--- src/rtl/vga_pkg.sv ---
// Shared 640x480 VGA timing constants and receiver state encoding.
// Used by both the timing generator and the sync receiver.
package vga_pkg;

  localparam int H_ACTIVE = 640;
  localparam int H_START  = 144;
  localparam int V_ACTIVE = 480;
  localparam int V_START  = 35;
  localparam int H_TOTAL  = 800;
  localparam int V_TOTAL  = 525;

  typedef enum logic [1:0] {
    SEARCH,
    MEASURE,
    LOCKED
  } rx_state_t;

endpackage

--- src/rtl/vga_sync_receiver_if.sv ---
// VGA input pins and recovered pixel stream of the sync receiver.
// VGA_FRAME_CHECKSUM_EN adds the per-frame colour checksum.
interface vga_sync_receiver_if #(
  parameter int CW = 10
);

  logic          hsync;
  logic          vsync;
  logic [3:0]    red;
  logic [3:0]    green;
  logic [3:0]    blue;
  logic [CW-1:0] x;
  logic [CW-1:0] y;
  logic          pix_valid;
  logic [3:0]    r_out;
  logic [3:0]    g_out;
  logic [3:0]    b_out;
  logic          frame_start;
  logic          locked;
  logic [CW-1:0] h_total;
  logic [CW-1:0] v_total;
`ifdef VGA_FRAME_CHECKSUM_EN
  logic [15:0]   frame_sum;
`endif

  modport master (
    output hsync, vsync, red, green, blue,
    input  x, y, pix_valid,
    input  r_out, g_out, b_out,
    input  frame_start, locked,
    input  h_total, v_total
`ifdef VGA_FRAME_CHECKSUM_EN
    , input frame_sum
`endif
  );

  modport slave (
    input  hsync, vsync, red, green, blue,
    output x, y, pix_valid,
    output r_out, g_out, b_out,
    output frame_start, locked,
    output h_total, v_total
`ifdef VGA_FRAME_CHECKSUM_EN
    , output frame_sum
`endif
  );

endinterface

--- src/rtl/sync_edge_detect.sv ---
// Two-flop synchroniser plus previous-value register.
// fall pulses while the newest synced sample is the first low one.
module sync_edge_detect (
  input  logic clk,
  input  logic reset,
  input  logic en,
  input  logic din,
  output logic fall
);

  logic s1;
  logic s2;
  logic prev;

  always_ff @(posedge clk or posedge reset) begin
    if (reset) begin
      s1   <= 1'b0;
      s2   <= 1'b0;
      prev <= 1'b0;
    end else if (en) begin
      s1   <= din;
      s2   <= s1;
      prev <= s2;
    end
  end

  assign fall = prev & ~s2;

endmodule

--- src/rtl/vga_sync_receiver.sv ---
// VGA sync receiver: coordinate recovery, line/frame measurement, lock.
// VGA_FRAME_CHECKSUM_EN adds frame_sum over all valid pixels.
module vga_sync_receiver #(
  parameter int H_ACTIVE    = vga_pkg::H_ACTIVE,
  parameter int H_START     = vga_pkg::H_START,
  parameter int V_ACTIVE    = vga_pkg::V_ACTIVE,
  parameter int V_START     = vga_pkg::V_START,
  parameter int LOCK_FRAMES = 2,
  parameter int CW          = 10
) (
  input  logic               clk,
  input  logic               reset,
  input  logic               pix_en,
  vga_sync_receiver_if.slave bus
);

  import vga_pkg::*;

  localparam int MW = $clog2(LOCK_FRAMES + 1);
  localparam logic [CW-1:0] CMAX = '1;
  localparam logic [CW-1:0] H0 = CW'(H_START);
  localparam logic [CW-1:0] H1 = CW'(H_START + H_ACTIVE);
  localparam logic [CW-1:0] V0 = CW'(V_START);
  localparam logic [CW-1:0] V1 = CW'(V_START + V_ACTIVE);
  localparam logic [MW-1:0] MLAST = MW'(LOCK_FRAMES - 1);

  function automatic logic [CW-1:0] inc(input logic [CW-1:0] v);
    return (v == CMAX) ? v : v + CW'(1);
  endfunction

  logic          hfall, vfall;
  logic [11:0]   rgb1, rgb2;
  logic [CW-1:0] hcnt, vcnt, hcnt_n, vcnt_n, hlen, vlen;
  logic          hmis, hbad, match, sat;
  logic          go_lock, drop, lock_n, win, valid_n;
  logic [MW-1:0] mcnt;
  rx_state_t     state;

  logic [CW-1:0] x, y, h_total, v_total;
  logic [3:0]    r_out, g_out, b_out;
  logic          pix_valid, frame_start, locked;

  sync_edge_detect u_hs (
    .clk  (clk),
    .reset(reset),
    .en   (pix_en),
    .din  (bus.hsync),
    .fall (hfall)
  );

  sync_edge_detect u_vs (
    .clk  (clk),
    .reset(reset),
    .en   (pix_en),
    .din  (bus.vsync),
    .fall (vfall)
  );

  always_comb begin
    hlen   = inc(hcnt);
    vlen   = inc(vcnt);
    hcnt_n = hfall ? '0 : hlen;
    vcnt_n = vcnt;
    if (vfall)      vcnt_n = '0;
    else if (hfall) vcnt_n = vlen;
    // the line closing on this tick still belongs to the ending frame
    hbad    = hmis || (hfall && (hlen != h_total));
    match   = !hbad && (vlen == v_total);
    sat     = (hcnt_n == CMAX) || (vcnt_n == CMAX);
    go_lock = (state == MEASURE) && vfall && match && (mcnt == MLAST);
    drop    = (state == LOCKED) && ((vfall && !match) || sat);
    lock_n  = go_lock || ((state == LOCKED) && !drop);
    win     = (hcnt_n >= H0) && (hcnt_n < H1) &&
              (vcnt_n >= V0) && (vcnt_n < V1);
    valid_n = win && lock_n;
  end

  always_ff @(posedge clk or posedge reset) begin
    if (reset) begin
      state       <= SEARCH;
      mcnt        <= '0;
      rgb1        <= '0;
      rgb2        <= '0;
      hcnt        <= '0;
      vcnt        <= '0;
      hmis        <= 1'b0;
      h_total     <= '0;
      v_total     <= '0;
      x           <= '0;
      y           <= '0;
      r_out       <= '0;
      g_out       <= '0;
      b_out       <= '0;
      pix_valid   <= 1'b0;
      frame_start <= 1'b0;
      locked      <= 1'b0;
    end else begin
      frame_start <= pix_en && vfall;
      if (pix_en) begin
        rgb1 <= {bus.red, bus.green, bus.blue};
        rgb2 <= rgb1;
        hcnt <= hcnt_n;
        vcnt <= vcnt_n;
        hmis <= vfall ? 1'b0 : hbad;
        if (hfall) h_total <= hlen;
        if (vfall) v_total <= vlen;
        x         <= win ? hcnt_n - H0 : '0;
        y         <= win ? vcnt_n - V0 : '0;
        pix_valid <= valid_n;
        r_out     <= valid_n ? rgb2[11:8] : '0;
        g_out     <= valid_n ? rgb2[7:4]  : '0;
        b_out     <= valid_n ? rgb2[3:0]  : '0;
        locked    <= lock_n;
        unique case (state)
          SEARCH: begin
            if (vfall) begin
              state <= MEASURE;
              mcnt  <= '0;
            end
          end
          MEASURE: begin
            if (go_lock) begin
              state <= LOCKED;
              mcnt  <= '0;
            end else if (vfall) begin
              mcnt <= match ? mcnt + MW'(1) : '0;
            end
          end
          LOCKED: begin
            if (drop) state <= SEARCH;
          end
          default: state <= SEARCH;
        endcase
      end
    end
  end

  assign bus.x           = x;
  assign bus.y           = y;
  assign bus.pix_valid   = pix_valid;
  assign bus.r_out       = r_out;
  assign bus.g_out       = g_out;
  assign bus.b_out       = b_out;
  assign bus.frame_start = frame_start;
  assign bus.locked      = locked;
  assign bus.h_total     = h_total;
  assign bus.v_total     = v_total;

`ifdef VGA_FRAME_CHECKSUM_EN
  logic [15:0] acc, fsum, add;

  assign add = valid_n ? 16'(rgb2) : 16'd0;

  always_ff @(posedge clk or posedge reset) begin
    if (reset) begin
      acc  <= '0;
      fsum <= '0;
    end else if (pix_en) begin
      if (vfall) begin
        fsum <= acc;
        acc  <= add;
      end else begin
        acc <= acc + add;
      end
    end
  end

  assign bus.frame_sum = fsum;
`endif

endmodule

--- src/flat_wrapper.sv ---
// flat-port wrapper written by rule: the top's interface ports become plain ports
module vga_sync_receiver_flat import vga_pkg::*;
#(
  parameter int H_ACTIVE    = vga_pkg::H_ACTIVE,
  parameter int H_START     = vga_pkg::H_START,
  parameter int V_ACTIVE    = vga_pkg::V_ACTIVE,
  parameter int V_START     = vga_pkg::V_START,
  parameter int LOCK_FRAMES = 2,
  parameter int CW          = 10
)
  (clk, reset, pix_en, bus_hsync, bus_vsync, bus_red, bus_green, bus_blue, bus_x, bus_y, bus_pix_valid, bus_r_out, bus_g_out, bus_b_out, bus_frame_start, bus_locked, bus_h_total, bus_v_total);
  vga_sync_receiver_if #(.CW(CW)) bus_i ();
  input  logic clk;
  input  logic reset;
  input  logic pix_en;
  input wire logic [$bits(bus_i.hsync)-1:0] bus_hsync;
  input wire logic [$bits(bus_i.vsync)-1:0] bus_vsync;
  input wire logic [$bits(bus_i.red)-1:0] bus_red;
  input wire logic [$bits(bus_i.green)-1:0] bus_green;
  input wire logic [$bits(bus_i.blue)-1:0] bus_blue;
  output wire logic [$bits(bus_i.x)-1:0] bus_x;
  output wire logic [$bits(bus_i.y)-1:0] bus_y;
  output wire logic [$bits(bus_i.pix_valid)-1:0] bus_pix_valid;
  output wire logic [$bits(bus_i.r_out)-1:0] bus_r_out;
  output wire logic [$bits(bus_i.g_out)-1:0] bus_g_out;
  output wire logic [$bits(bus_i.b_out)-1:0] bus_b_out;
  output wire logic [$bits(bus_i.frame_start)-1:0] bus_frame_start;
  output wire logic [$bits(bus_i.locked)-1:0] bus_locked;
  output wire logic [$bits(bus_i.h_total)-1:0] bus_h_total;
  output wire logic [$bits(bus_i.v_total)-1:0] bus_v_total;
  assign bus_i.hsync = bus_hsync;
  assign bus_i.vsync = bus_vsync;
  assign bus_i.red = bus_red;
  assign bus_i.green = bus_green;
  assign bus_i.blue = bus_blue;
  assign bus_x = bus_i.x;
  assign bus_y = bus_i.y;
  assign bus_pix_valid = bus_i.pix_valid;
  assign bus_r_out = bus_i.r_out;
  assign bus_g_out = bus_i.g_out;
  assign bus_b_out = bus_i.b_out;
  assign bus_frame_start = bus_i.frame_start;
  assign bus_locked = bus_i.locked;
  assign bus_h_total = bus_i.h_total;
  assign bus_v_total = bus_i.v_total;
  vga_sync_receiver #(.H_ACTIVE(H_ACTIVE), .H_START(H_START), .V_ACTIVE(V_ACTIVE), .V_START(V_START), .LOCK_FRAMES(LOCK_FRAMES), .CW(CW)) u_core (.clk(clk), .reset(reset), .pix_en(pix_en), .bus(bus_i));
endmodule
--- config.mk ---
export PLATFORM = asap7
export DESIGN_NAME = vga_sync_receiver_flat
export DESIGN_NICKNAME = d
export VERILOG_FILES = /design/src/rtl/vga_pkg.sv /design/src/rtl/vga_sync_receiver_if.sv /design/src/rtl/sync_edge_detect.sv /design/src/rtl/vga_sync_receiver.sv /design/src/flat_wrapper.sv
export SDC_FILE = /design/constraint.sdc
export NUM_CORES = 1
export LEC_CHECK = 0
export BUFFER_PORTS_ARGS = -buffer_cell BUFx4_ASAP7_75t_R
export CAP_MARGIN = 20
export CORE_MARGIN = 1
export CORE_UTILIZATION = 30
export CORNER = TC
export DETAILED_ROUTE_END_ITERATION = 16
export GPL_TIMING_DRIVEN = 0
export PLACE_DENSITY_LB_ADDON = 0.08
export SLEW_MARGIN = 20
export SYNTH_ARGS = -nofsm -noshare
export SYNTH_HDL_FRONTEND = slang
export SYNTH_HIERARCHICAL = 1
export SYNTH_MINIMUM_KEEP_SIZE = 0
export SYNTH_SLANG_ARGS = --single-unit
--- constraint.sdc ---
# times in ps, capacitances in fF
create_clock -name clk -period 430 [get_ports clk]
set_clock_uncertainty 20 [all_clocks]
set_input_delay 64.5 -clock clk [delete_from_list [all_inputs] [get_ports clk]]
set_output_delay 64.5 -clock clk [all_outputs]
set_load 3 [all_outputs]
==> results.py, run 1 <==
metrics = {
    "timing": {
        "worst_hold_slack_ps": 4.87,
        "fin_setup_tns_ps": -1150,
        "slew_violations": 0,
        "fin_crit_ps": 495,
        "worst_slack_ps": -65.1,
        "worst_pin_slew_ps": 78.0,
        "period_share_pct": 115,
        "hold_viol_final": 0,
        "slew_headroom_pct": 75.6,
        "rsz0062_at_grt": "true",
        "setup_viol": 25,
        "fmax_mhz": 2020,
    },
    "clock_network": {
        "cts_buffer_depth": 2,
        "clk_pin_slew_worst_paths_ps": 33,
        "cts-root-buf": "BUFx4",
        "cts_tree": "built",
        "cts-buffers-inserted": 9,
        "cts.sinks": 109,
        "h-tree-depth": 3,
        "clk-insertion-delay-late_ps": 73,
    },
    "critical_path": {
        "crit_arrival_ps": 527,
        "slowest_stage": "DFFASRHQNx1",
        "path_delay_family": "simple AND/OR/NAND/NOR gates",
        "crit_fanout": 10,
        "critPathMaxStageDelay_ps": 66,
        "crit_buf_inv": 4,
        "regToRegStartpoint": "u_core/vcnt[2]",
        "crit_start": "u_core/vcnt[2]",
        "startpoint_type": "register",
        "cpMostUsedCell": "OR4x1",
        "cp.required_ps": 462,
        "worstSetupPathType": "reg -> reg",
        "cp.depth": 13,
        "worst-r2r-cell-count": 13,
        "crit_path_cell_trace": "BUFx6f, OR4x1, BUFx6f, BUFx12f, OR4x1, AND2x2, XNOR2x1, OR4x1, OR3x1, OR3x1, AO211x2, BUFx12f, OAI22x1",
        "endpoint_kind": "register",
    },
    "floorplan": {
        "num_io_pins": 72,
        "start_util_pct": 30.6,
        "num_rows": 66,
        "dieArea_um2": 405,
        "die_x_um": 20.1,
        "core_um2": 322,
        "fp.dieH_um": 20.1,
    },
    "power_and_ir_drop": {
        "p_leak_nw": 102,
        "power_density_nw_per_um2": 7170,
        "ir_drop_mv": 2.30,
    },
    "logic_synthesis": {
        "synthArstFlopShare_pct": 100,
        "yosysTopAreaCell": "DFFASRHQNx1",
        "yosysUniqueCellTypes": 40,
        "yosysWarningCount": 35,
        "synthTopCellsByArea": "DFFASRHQNx1, OA21x2, OAI22x1",
        "synth_top_area_share_pct": 41.9,
        "seq_area_frac_synth_pct": 41.9,
        "syn_area_um2": 98.6,
        "syn_inst": 700,
        "ys_ff_latch": 109,
        "synthFlopType": "DFFASRHQNx1",
        "syn_area_per_cell_um2": 0.141,
    },
    "global_routing": {
        "grt_pass1_wl_um": 3810,
        "grt_use_total_pct": 7.59,
        "grt_pass1_vias": 6607,
        "grt_max_degree": 46,
        "grt_overflow": 0,
    },
    "placement": {
        "hpwl_um": 1860,
        "port_buffers": 70,
        "gp_congestion": 0.551,
    },
    "drt": {
        "route.m4.wl_um": 117,
        "top_layer": "M5",
        "routed_wl_um": 2500,
        "ant_nets": 0,
        "wl_m2_um": 1080,
        "first_iter_violations": 149,
        "wl_per_cell_um": 2.31,
        "via_per_inst": 6.75,
        "drc": 0,
        "wl_m3_um": 1240,
        "vias": 7320,
        "dr.pass1.iters": 4,
    },
    "flow_run": {
        "drv_cap": 0,
    },
    "layout": {
        "areaGrowthSynthToFinish_pct": 24.8,
        "fill_cells": 1726,
        "finalNetCount": 965,
        "final_cell_mix": "DFFASRHQNx1, TIEHIx1, INVx1, BUFx4, BUFx2",
        "antennaDiodeCount": 0,
        "drive_gt1_share_pct": 37.1,
    },
    "status": {
        "failed_checks": "setup timing",
        "status": "finished with violations",
    },
    "hold_path": {
        "hold_path.class": "in -> async",
    },
}
==> metrics by stage <==
| stage | area, um^2 | std cells | power (W) | utilization, % | setup WS (ps) |
|---|---|---|---|---|---|
| 6_report | 123 | 1085 | 0.000883 | 38.2 | -65.1 |
| 3_5_place_dp | 115 | 1010 | 0.000691 | 35.7 | -112 |
| 5_1_grt | 123 | 1085 | 0.000919 | 38.2 | -70.8 |
| 3_3_place_gp | 114 | 1008 | 0.000690 | 35.5 | -113 |
| 4_1_cts | 121 | 1071 | 0.000889 | 37.7 | -62.1 |
| 2_1_floorplan | 103 | 806 | 0.000611 | - | -61.3 |
==> metal layers <==
layer / GRT usage [%] / vias to the layer above
M7: 0 / -
M6: 0 / 0
M5: 2.11 / 0
M4: 1.55 / 59
M3: 15.1 / 251
M2: 18.2 / 4240
M1: - / 2770
==> layout make-up <==
class / count / area [um^2] / share of cell area [%]
Buffer: 52 / 4.74 / 3.85
Clock buffer: 11 / 1.33 / 1.08
Clock inverter: 5 / 0.583 / 0.474
Inverter: 95 / 4.27 / 3.47
Multi-Input combinational cell: 438 / 48.7 / 39.6
Sequential cell: 109 / 41.3 / 33.6
Tap cell: 132 / 3.85 / 3.13
Tie cell: 110 / 4.81 / 3.91
Timing Repair Buffer: 133 / 13.5 / 10.9
==> power breakdown <==
| part | switching [W] | internal [W] |
|---|---|---|
| logic | 0.000197 | 0.000200 |
| clock network | 0.000115 | 0.0000661 |
| registers | 0.0000359 | 0.000268 |
| total | 0.000348 | 0.000535 |
==> synth_stat cells, drive strengths merged, types with 19 or more instances <==
| cell type | number |
|---|---|
| AND3 | 24 |
| OAI22 | 29 |
| AND2 | 42 |
| NOR2 | 24 |
| OA21 | 47 |
| AOI21 | 35 |
| OR4 | 19 |
| INV | 95 |
| AO21 | 29 |
| DFFASRHQN | 109 |
| BUF | 54 |
| NAND2 | 39 |
| OR3 | 30 |
| OAI21 | 23 |
==> registers in the layout, indices dropped and copies added, names as in the netlist <==
signal / flops
u_core/rgb1: 12
u_core/rgb2: 12
u_core/bus.h_total: 10
u_core/bus.v_total: 10
u_core/bus.x: 10
u_core/hcnt: 10
u_core/vcnt: 10
u_core/bus.y: 9
u_core/bus.b_out: 4
u_core/bus.g_out: 4
u_core/bus.r_out: 4
u_core/mcnt: 2
u_core/state: 2
u_core/bus.frame_start: 1
u_core/bus.locked: 1
u_core/bus.pix_valid: 1
u_core/hmis: 1
u_core/u_hs/prev: 1
u_core/u_hs/s1: 1
u_core/u_hs/s2: 1
u_core/u_vs/prev: 1
u_core/u_vs/s1: 1
u_core/u_vs/s2: 1
==> timing repair <==
action / 4_1_cts / 5_1_grt
hold buffers: 16 / 0
hold endpoints to repair: 44 / 0
endpoints found under the setup margin: 30 / 24
pin swaps: 20 / 20
setup buffers: 30 / 17
gates resized for setup: 16 / 12
==> path summary, 6_finish.rpt <==
kind                                        to  slack, ps
setup reg to reg           u_core/bus.r_out[2]        -65
setup / recovery           u_core/bus.r_out[2]        -65
max in group asynchronous       u_core/rgb2[8]        301
min in group clk                u_core/u_hs/s2          5
hold / removal                 u_core/state[1]          5
hold reg to reg                u_core/bus.x[3]         34
==> tightest hold or removal path, cell delays in order <==
cell	delay, ps
BUFx2	15
BUFx4	26
INVx4	25
==> cells by family (layout without fill, tap and decap cells) <==
group                  after synthesis  count (layout)  synth area share [%]
AND/OR/NAND/NOR                    209             209                  19.7
AO/OA/AOI/OAI                      207             207                  25.8
buffers and inverters              149             296                  8.90
flip-flops                         109             109                  41.9
XOR/XNOR                            22              22                  3.59
other                                4             110                 0.177
No activity file was read; power rests on OpenSTA's default activity.
==> run 2, diff against run 1 <==
- REMOVE_ABC_BUFFERS: not set -> 1
- SETUP_SLACK_MARGIN: not set -> 20.0
==> results.py, run 2 (synthesis results as in run 1) <==
metrics = {
    "global_routing": {
        "grt_pass1_wl_um": 3750,
        "grt_use_total_pct": 7.30,
        "grt_overflow": 0,
        "grt_pass1_vias": 6620,
        "grt_max_degree": 83,
    },
    "placement": {
        "gp_congestion": 0.535,
        "dpl_worst_slack_ps": -219,
        "postPlaceCellArea_um2": 111,
        "hpwl_um": 1600,
        "port_buffers": 70,
    },
    "floorplan": {
        "fp.dieH_um": 20.1,
        "num_io_pins": 72,
        "core_um2": 322,
        "num_rows": 66,
        "start_util_pct": 30.6,
        "die_x_um": 20.1,
        "dieArea_um2": 405,
    },
    "timing": {
        "rsz0062_at_grt": "true",
        "fmax_mhz": 2070,
        "fin_crit_ps": 484,
        "worst_slack_ps": -54.0,
        "period_share_pct": 113,
        "slew_headroom_pct": 33.8,
        "slew_violations": 0,
        "setup_viol": 31,
        "worst_pin_slew_ps": 212,
        "hold_viol_final": 0,
    },
    "power_and_ir_drop": {
        "p_leak_nw": 102,
        "ir_drop_mv": 1.96,
        "power_density_nw_per_um2": 7110,
        "p_total_w": 0.000878,
    },
    "critical_path": {
        "endpoint_kind": "register",
        "cp.required_ps": 463,
        "slowest_stage": "DFFASRHQNx1",
        "cpMostUsedCell": "BUFx6f",
        "worstSetupPathType": "reg -> reg",
        "crit_fanout": 7,
        "crit_path_cell_trace": "OR4x2, BUFx6f, BUFx6f, OR4x1, AND2x2, XNOR2x2, OR4x1, OR3x1, OR3x1, AO211x2, BUFx6f, OAI22x1",
        "critPathMaxStageDelay_ps": 74,
        "startpoint_type": "register",
        "crit_arrival_ps": 517,
    },
    "layout": {
        "final_area_um2": 124,
        "drive_gt1_share_pct": 36.7,
        "finalNetCount": 949,
        "reg.largest.list": "u_core/rgb1 x12, u_core/rgb2 x12",
        "antennaDiodeCount": 0,
        "areaGrowthSynthToFinish_pct": 25.3,
        "final_cell_mix": "DFFASRHQNx1, TIEHIx1, INVx1, BUFx4, BUFx3",
    },
    "status": {
        "failed_checks": "setup timing",
        "status": "finished with violations",
    },
    "clock_network": {
        "clk_pin_slew_worst_paths_ps": 35,
        "h-tree-depth": 3,
        "cts_tree": "built",
        "cts.sinks": 109,
        "cts-root-buf": "BUFx4",
        "cts_buffer_depth": 2,
        "cts-buffers-inserted": 9,
        "clk-insertion-delay-late_ps": 73,
    },
    "drt": {
        "drc": 0,
        "wl_per_cell_um": 2.28,
        "first_iter_violations": 163,
        "routed_wl_um": 2440,
        "vias": 7459,
        "ant_nets": 0,
        "dr.pass1.iters": 3,
        "via_per_inst": 6.98,
    },
    "flow_run": {
        "drv_cap": 0,
    },
    "hold_path": {
        "hold_path.class": "in -> reg",
    },
}
run 2: area by class of cell:
| class | count | area [um^2] |
|---|---|---|
| Sequential cell | 109 | 41.3 |
| Tie cell | 110 | 4.81 |
| Timing Repair Buffer | 167 | 17.8 |
| Clock buffer | 9 | 0.919 |
| Inverter | 95 | 4.39 |
| Tap cell | 132 | 3.85 |
| Clock inverter | 7 | 1.25 |
| Fill cell | 1588 | 199 |
| Multi-Input combinational cell | 440 | 49.3 |
run 2: per-layer routing:
metal	vias up	wire, um	track usage, %
M1	2740	-	-
M2	4312	1110	18.9
M3	359	1120	13.3
M4	48	159	1.80
M5	0	51	1.84
M6	0	0	0
M7	-	0	0
run 2: path summary, 6_finish.rpt:
check,to,slack [ps],cells past startpoint,startpoint
setup / recovery,u_core/bus.b_out[2],-54,12,u_core/vcnt[1]
hold / removal,u_core/bus.x[0],11,3,pix_en
hold reg to reg,u_core/bus.x[2],34,1,u_core/bus.x[2]
max in group asynchronous,u_core/bus.v_total[9],290,5,reset
min in group asynchronous,u_core/rgb2[3],19,4,reset
setup reg to reg,u_core/bus.b_out[2],-54,12,u_core/vcnt[1]
run 2: worst max-delay path: cells and delay by family (launching register included):
| kind | cells | cell delay, ps |
|---|---|---|
| buffers and inverters | 3 | 66 |
| AND/OR/NAND/NOR | 6 | 221 |
| flip-flops | 1 | 74 |
| XOR/XNOR | 1 | 28 |
| AO/OA/AOI/OAI | 2 | 49 |
run 2: power by group:
group	leakage (nW)	total [W]	switching (W)	internal (W)
Clock	2.14	0.000171	0.000121	0.0000505
Sequential	17.8	0.000310	0.0000418	0.000268
Combinational	82.0	0.000397	0.000196	0.000201
run 2: through the flow:
stage,cells,utilization (%),TNS (ps),hold slack (ps)
after floorplan,752,-,-3663,30.0
after global placement,954,34.0,-15613,35.9
after detailed placement,958,34.5,-6253,36.5
after CTS,1047,37.5,-854,7.07
after global routing,1069,38.3,-1277,4.14
final,1069,38.3,-1078,10.8
run 2: what timing repair did:
| item | in CTS | in global routing |
|---|---|---|
| endpoints found under the hold margin | 41 | 7 |
| setup endpoints to repair | 42 | 30 |
| pin swaps | 30 | 15 |
| gates cloned | 2 | 0 |
| resized for setup | 32 | 8 |
| setup buffers | 54 | 18 |
| hold buffers | 17 | 2 |
